File: config.mk
export PLATFORM = asap7
export DESIGN_NAME = tdes_loader
export DESIGN_NICKNAME = d
export VERILOG_FILES = /design/src/rtl/tdes_loader.sv
export SDC_FILE = /design/constraint.sdc
export NUM_CORES = 1
export LEC_CHECK = 0
export BUFFER_PORTS_ARGS = -buffer_cell BUFx2_ASAP7_75t_R
export CAP_MARGIN = 10
export CORE_MARGIN = 1
export CORE_UTILIZATION = 25
export CORNER = WC
export CTS_CLUSTER_SIZE = 24
export DETAILED_ROUTE_END_ITERATION = 12
export PLACE_DENSITY = 0.4
export SLEW_MARGIN = 20
export SYNTH_ARGS = -nofsm -noshare
export SYNTH_HDL_FRONTEND = slang
export SYNTH_SLANG_ARGS = --single-unit
File: constraint.sdc
# times in ps, capacitances in fF
create_clock -name clk -period 707 [get_ports clk]
set_clock_uncertainty 20 [all_clocks]
set_input_delay 70.7 -clock clk [delete_from_list [all_inputs] [get_ports clk]]
set_output_delay 70.7 -clock clk [all_outputs]
set_load 10 [all_outputs]
File: src/rtl/tdes_loader.sv
// tdes_loader: assembles key/data frames from a byte stream for a triple-DES core.
//
// Frame: header byte (bit1 = keys follow, bit0 = encrypt), optional 16 key
// bytes (key1 then key2, 8 bytes each), then 8 data bytes (MSB first).
//
// Ports:
//   clk, rst          clock, synchronous active-high reset
//   in_byte/in_valid  serial byte input, transfers when in_valid && in_ready
//   in_ready          loader can accept a byte (low while a block is presented)
//   key1/key2         committed 56-bit parity-stripped keys
//   e                 direction for the presented block (1 = encrypt)
//   intext            assembled 64-bit block
//   blk_valid/ready   block handshake towards the core
//   keys_loaded       a key pair has been committed since reset
//   err/err_code      one-cycle error pulse; code 01 = key parity, 10 = no keys
module tdes_loader #(
    parameter bit CHECK_PARITY = 1'b1
) (
    input  logic        clk,
    input  logic        rst,
    input  logic [7:0]  in_byte,
    input  logic        in_valid,
    output logic        in_ready,
    output logic [55:0] key1,
    output logic [55:0] key2,
    output logic        e,
    output logic [63:0] intext,
    output logic        blk_valid,
    input  logic        blk_ready,
    output logic        keys_loaded,
    output logic        err,
    output logic [1:0]  err_code
);

    localparam int unsigned KEY_W = 56;
    localparam int unsigned SH_W  = 56;

    localparam logic [1:0] CODE_PARITY = 2'b01;
    localparam logic [1:0] CODE_NOKEY  = 2'b10;

    typedef enum logic [2:0] {
        S_IDLE,
        S_KEY,
        S_DATA,
        S_OUT,
        S_DROP
    } state_t;

    state_t           state;
    logic [3:0]       cnt;
    logic             frame_err;
    logic             hdr_e;
    logic [KEY_W-1:0] key_sh1;
    logic [KEY_W-1:0] key_sh2;
    logic [SH_W-1:0]  data_sh;

    logic xfer;
    logic par_bad;

    // A byte moves only on the handshake; odd parity is the valid DES key byte.
    assign xfer    = in_valid && in_ready;
    assign par_bad = CHECK_PARITY && !(^in_byte);

    // Frame sequencer with registered outputs.
    always_ff @(posedge clk) begin
        if (rst) begin
            state       <= S_IDLE;
            cnt         <= 4'd0;
            frame_err   <= 1'b0;
            hdr_e       <= 1'b0;
            key_sh1     <= '0;
            key_sh2     <= '0;
            data_sh     <= '0;
            in_ready    <= 1'b1;
            key1        <= '0;
            key2        <= '0;
            e           <= 1'b0;
            intext      <= '0;
            blk_valid   <= 1'b0;
            keys_loaded <= 1'b0;
            err         <= 1'b0;
            err_code    <= 2'b00;
        end else begin
            err <= 1'b0;
            case (state)
                S_IDLE: begin
                    if (xfer) begin
                        hdr_e     <= in_byte[0];
                        cnt       <= 4'd0;
                        frame_err <= 1'b0;
                        if (in_byte[1]) begin
                            state <= S_KEY;
                        end else if (keys_loaded) begin
                            state <= S_DATA;
                        end else begin
                            state    <= S_DROP;
                            err      <= 1'b1;
                            err_code <= CODE_NOKEY;
                        end
                    end
                end

                S_KEY: begin
                    if (xfer) begin
                        // Parity bit 0 is dropped; first byte lands in the top 7 bits.
                        if (!cnt[3]) begin
                            key_sh1 <= {key_sh1[KEY_W-8:0], in_byte[7:1]};
                        end else begin
                            key_sh2 <= {key_sh2[KEY_W-8:0], in_byte[7:1]};
                        end
                        if (par_bad) begin
                            frame_err <= 1'b1;
                        end
                        if (cnt == 4'd15) begin
                            cnt <= 4'd0;
                            // Last byte's parity is folded in here, not via frame_err.
                            if (frame_err || par_bad) begin
                                state    <= S_DROP;
                                err      <= 1'b1;
                                err_code <= CODE_PARITY;
                            end else begin
                                key1        <= key_sh1;
                                key2        <= {key_sh2[KEY_W-8:0], in_byte[7:1]};
                                keys_loaded <= 1'b1;
                                state       <= S_DATA;
                            end
                        end else begin
                            cnt <= cnt + 4'd1;
                        end
                    end
                end

                S_DATA: begin
                    if (xfer) begin
                        data_sh <= {data_sh[SH_W-9:0], in_byte};
                        if (cnt == 4'd7) begin
                            cnt       <= 4'd0;
                            intext    <= {data_sh, in_byte};
                            e         <= hdr_e;
                            blk_valid <= 1'b1;
                            in_ready  <= 1'b0;
                            state     <= S_OUT;
                        end else begin
                            cnt <= cnt + 4'd1;
                        end
                    end
                end

                S_OUT: begin
                    if (blk_ready) begin
                        blk_valid <= 1'b0;
                        in_ready  <= 1'b1;
                        state     <= S_IDLE;
                    end
                end

                S_DROP: begin
                    if (xfer) begin
                        if (cnt == 4'd7) begin
                            cnt   <= 4'd0;
                            state <= S_IDLE;
                        end else begin
                            cnt <= cnt + 4'd1;
                        end
                    end
                end

                default: begin
                    state    <= S_IDLE;
                    cnt      <= 4'd0;
                    in_ready <= 1'b1;
                end
            endcase
        end
    end

endmodule

==> metrics <==
num ports=195; Starting Density=25.3%; # hold bufs at CTS=12; Least-Margin Pin Slew=238 ps; max_slew headroom=25.7%; GPL Wtd Cong=0.534; Slew Limit Fails=0; commonest non-fill, non-tap cell in the layout=DFFHQNx1; total track usage=5.84%; Worst Path Arrival=693 ps; clk sinks=353; most frequent cells in the layout=DFFHQNx1 (352), INVx1 (299), OA211x2 (232); pwr dens=4520 nW/um2; Pwr Total=1.09 mW; area leader, netlist=DFFHQNx1; DRC=0; Yosys reg bits=353; CTS H-tree lvls=1; FP Rows=112; M4 WL post-DR=324 um; Vias/cell=7.07; crit path max fanout=26; final setup fails=0; die area=1060 um2; Placed Area=229 um2; RSZ-0062 raised after global routing=no; Syn Area/Cell=0.130 um2; period utilization=84.5%; Gate Count Post-Synth=1797; CP Launch Type=flop; Num CTS Buffers=24; M3 WL post-DR=2450 um; WL M2=2390 um; slowest cell delay on critical path=136 ps; Hold Path Class=in2reg; Area Overhead vs Synth=3.82%; crit path launch=state[2]$_SDFFE_PP0P_; status=completed; fin nets=1693; Crit Path Class=reg2reg; HPWL after DPL=3380 um; Clock Path Buffers=3; vias in the first global route=13300; fin crit period=597 ps; Setup WS pre-CTS=126 ps; # fillers=4132; max-cap viol count=0; Vias=14000; final core utilization=26.3%; Max Clock Freq=1670 MHz; ANT cells=0; cell area after synthesis=233 um2; Worst R2R End=key1[11]$_SDFFE_PP0P_; Worst IR Drop VDD=1.84 mV; Yosys Warn Count=1; CP Cell Sequence=NAND2x1 -> OR5x1 -> NOR2x2 -> NAND3x2 -> BUFx3 -> AOI211x1; synth top area cells=DFFHQNx1 (44%), OA211x2 (12%), BUFx2 (11%); first-pass GRT wire length=7960 um; design area=242 um2; clock latency on the worst-skew pair=140 ps; clock-pin transition on the worst setup and hold timing paths=23 ps; WL final=5300 um; total negative setup slack=0 ps; Port-buffer cells=194; Net Count, Synth=1809; CTS tree=done; post-synth top area share=44.2%; DRT Pass-1 Iters=4; Worst R2R Start=state[2]$_SDFFE_PP0P_; CP endpoint=key1[11]$_SDFFE_PP0P_; Final Hold Fails=0; iteration-0 DRC count of the detailed router=396; final setup margin=110 ps; DIE WIDTH=32.5 um; register area share after synthesis=44.2%; Post-CTS Setup Bufs=0; post-CTS sizing=0; CP max stage cell=DFFHQNx1; Reg2Reg Depth=6; library cells used by synthesis=33; largest net degree at the start of global routing=118; core area=921 um2; grt total ovfl=0; Crit path required time=803 ps; Leak=3270 nW; Final ANT Viol Nets=0; DR WL/cell=2.68 um; critical path capture point type=flop; die height=32.5 um; flop-to-flop setup slack=110 ps; layout cell share with drive strength beyond 1=32.2%; clock root cell=BUFx8
==> layout make-up <==
class                           count  area [um2]  share of cell area [%]
Clock buffer                       36        9.59                    3.97
Clock inverter                      7        1.53                   0.633
Inverter                          301        13.2                    5.47
Multi-Input combinational cell    766        87.3                    36.1
Sequential cell                   353         103                    42.6
Tap cell                          281        8.19                    3.39
Timing Repair Buffer              235        19.0                    7.87
==> layer usage <==
layer | GRT usage [%] | up-vias | part of all wire [%]
M1 | - | 5533 | -
M2 | 14.4 | 7806 | 45
M3 | 11.2 | 505 | 46
M4 | 1.66 | 140 | 6.1
M5 | 1.19 | 0 | 2.7
M6 | 0 | 0 | 0
M7 | 0 | - | 0
==> worst max-delay path: cells and delay by family (launching register included) <==
family / cells / cell delay (ps)
AO/OA/AOI/OAI: 1 / 55
buffers and inverters: 1 / 100
flip-flops: 1 / 136
AND/OR/NAND/NOR: 4 / 247
==> Yosys cell counts, drive strengths merged <==
master and number:
OR4 4, OR5 4, AND3 5, OR2 13
OA222 1, NAND3 1, OR3 63, OA211 232
AO21 4, NOR2 5, XNOR2 6, AOI211 116
OA31 1, OA21 5, AOI221 1, INV 301
AND5 1, OAI21 3, XOR2 2, AND2 6
AND4 114, NAND2 174, BUF 377, AOI21 5
DFFHQN 353
==> how the worst min path moves through the flow <==
stage	cells after the start	endpoint	startpoint	slack [ps]
floorplan	1	key2[2]$_SDFFE_PP0P_	key2[2]$_SDFFE_PP0P_	63
CTS	5	state[0]$_SDFFE_PP0P_	blk_ready	0.3
global placement	1	key1[32]$_SDFFE_PP0P_	key1[32]$_SDFFE_PP0P_	65
global route	4	key1[4]$_SDFFE_PP0P_	rst	1
finish	4	key1[55]$_SDFFE_PP0P_	rst	5
detailed placement	1	key1[42]$_SDFFE_PP0P_	key1[42]$_SDFFE_PP0P_	65
==> report_power, final <==
part / internal, mW / switching (mW)
Clock: 0.229 / 0.179
Combinational: 0.0604 / 0.0877
Sequential: 0.509 / 0.0256
==> flip-flops by register name (all words and copies together) (netlist names) <==
name / cells
data_sh: 56
intext: 64
state: 3
e: 1
blk_valid: 1
keys_loaded: 1
in_ready: 1
frame_err: 1
key_sh1: 56
err_code: 2
hdr_e: 1
key2: 56
key_sh2: 49
key1: 56
err: 1
cnt: 4
==> cells by family after synthesis <==
logic type	synth area share, %
and+or+nand+nor	15.6
xor gates and xnor gates	0.563
buffers and inverters	18.3
AOI/OAI and AO/OA	21.4
DFF	44.2
==> metrics by stage <==
step / hold slack, ps / instances
after floorplan: 62.8 / 1797
after global placement: 65.5 / 1920
after detailed placement: 65.1 / 1920
after CTS: 0.267 / 1975
after global routing: 1.21 / 1979
final: 5.21 / 1979
Note: power is estimated with default switching activity, not from simulation.
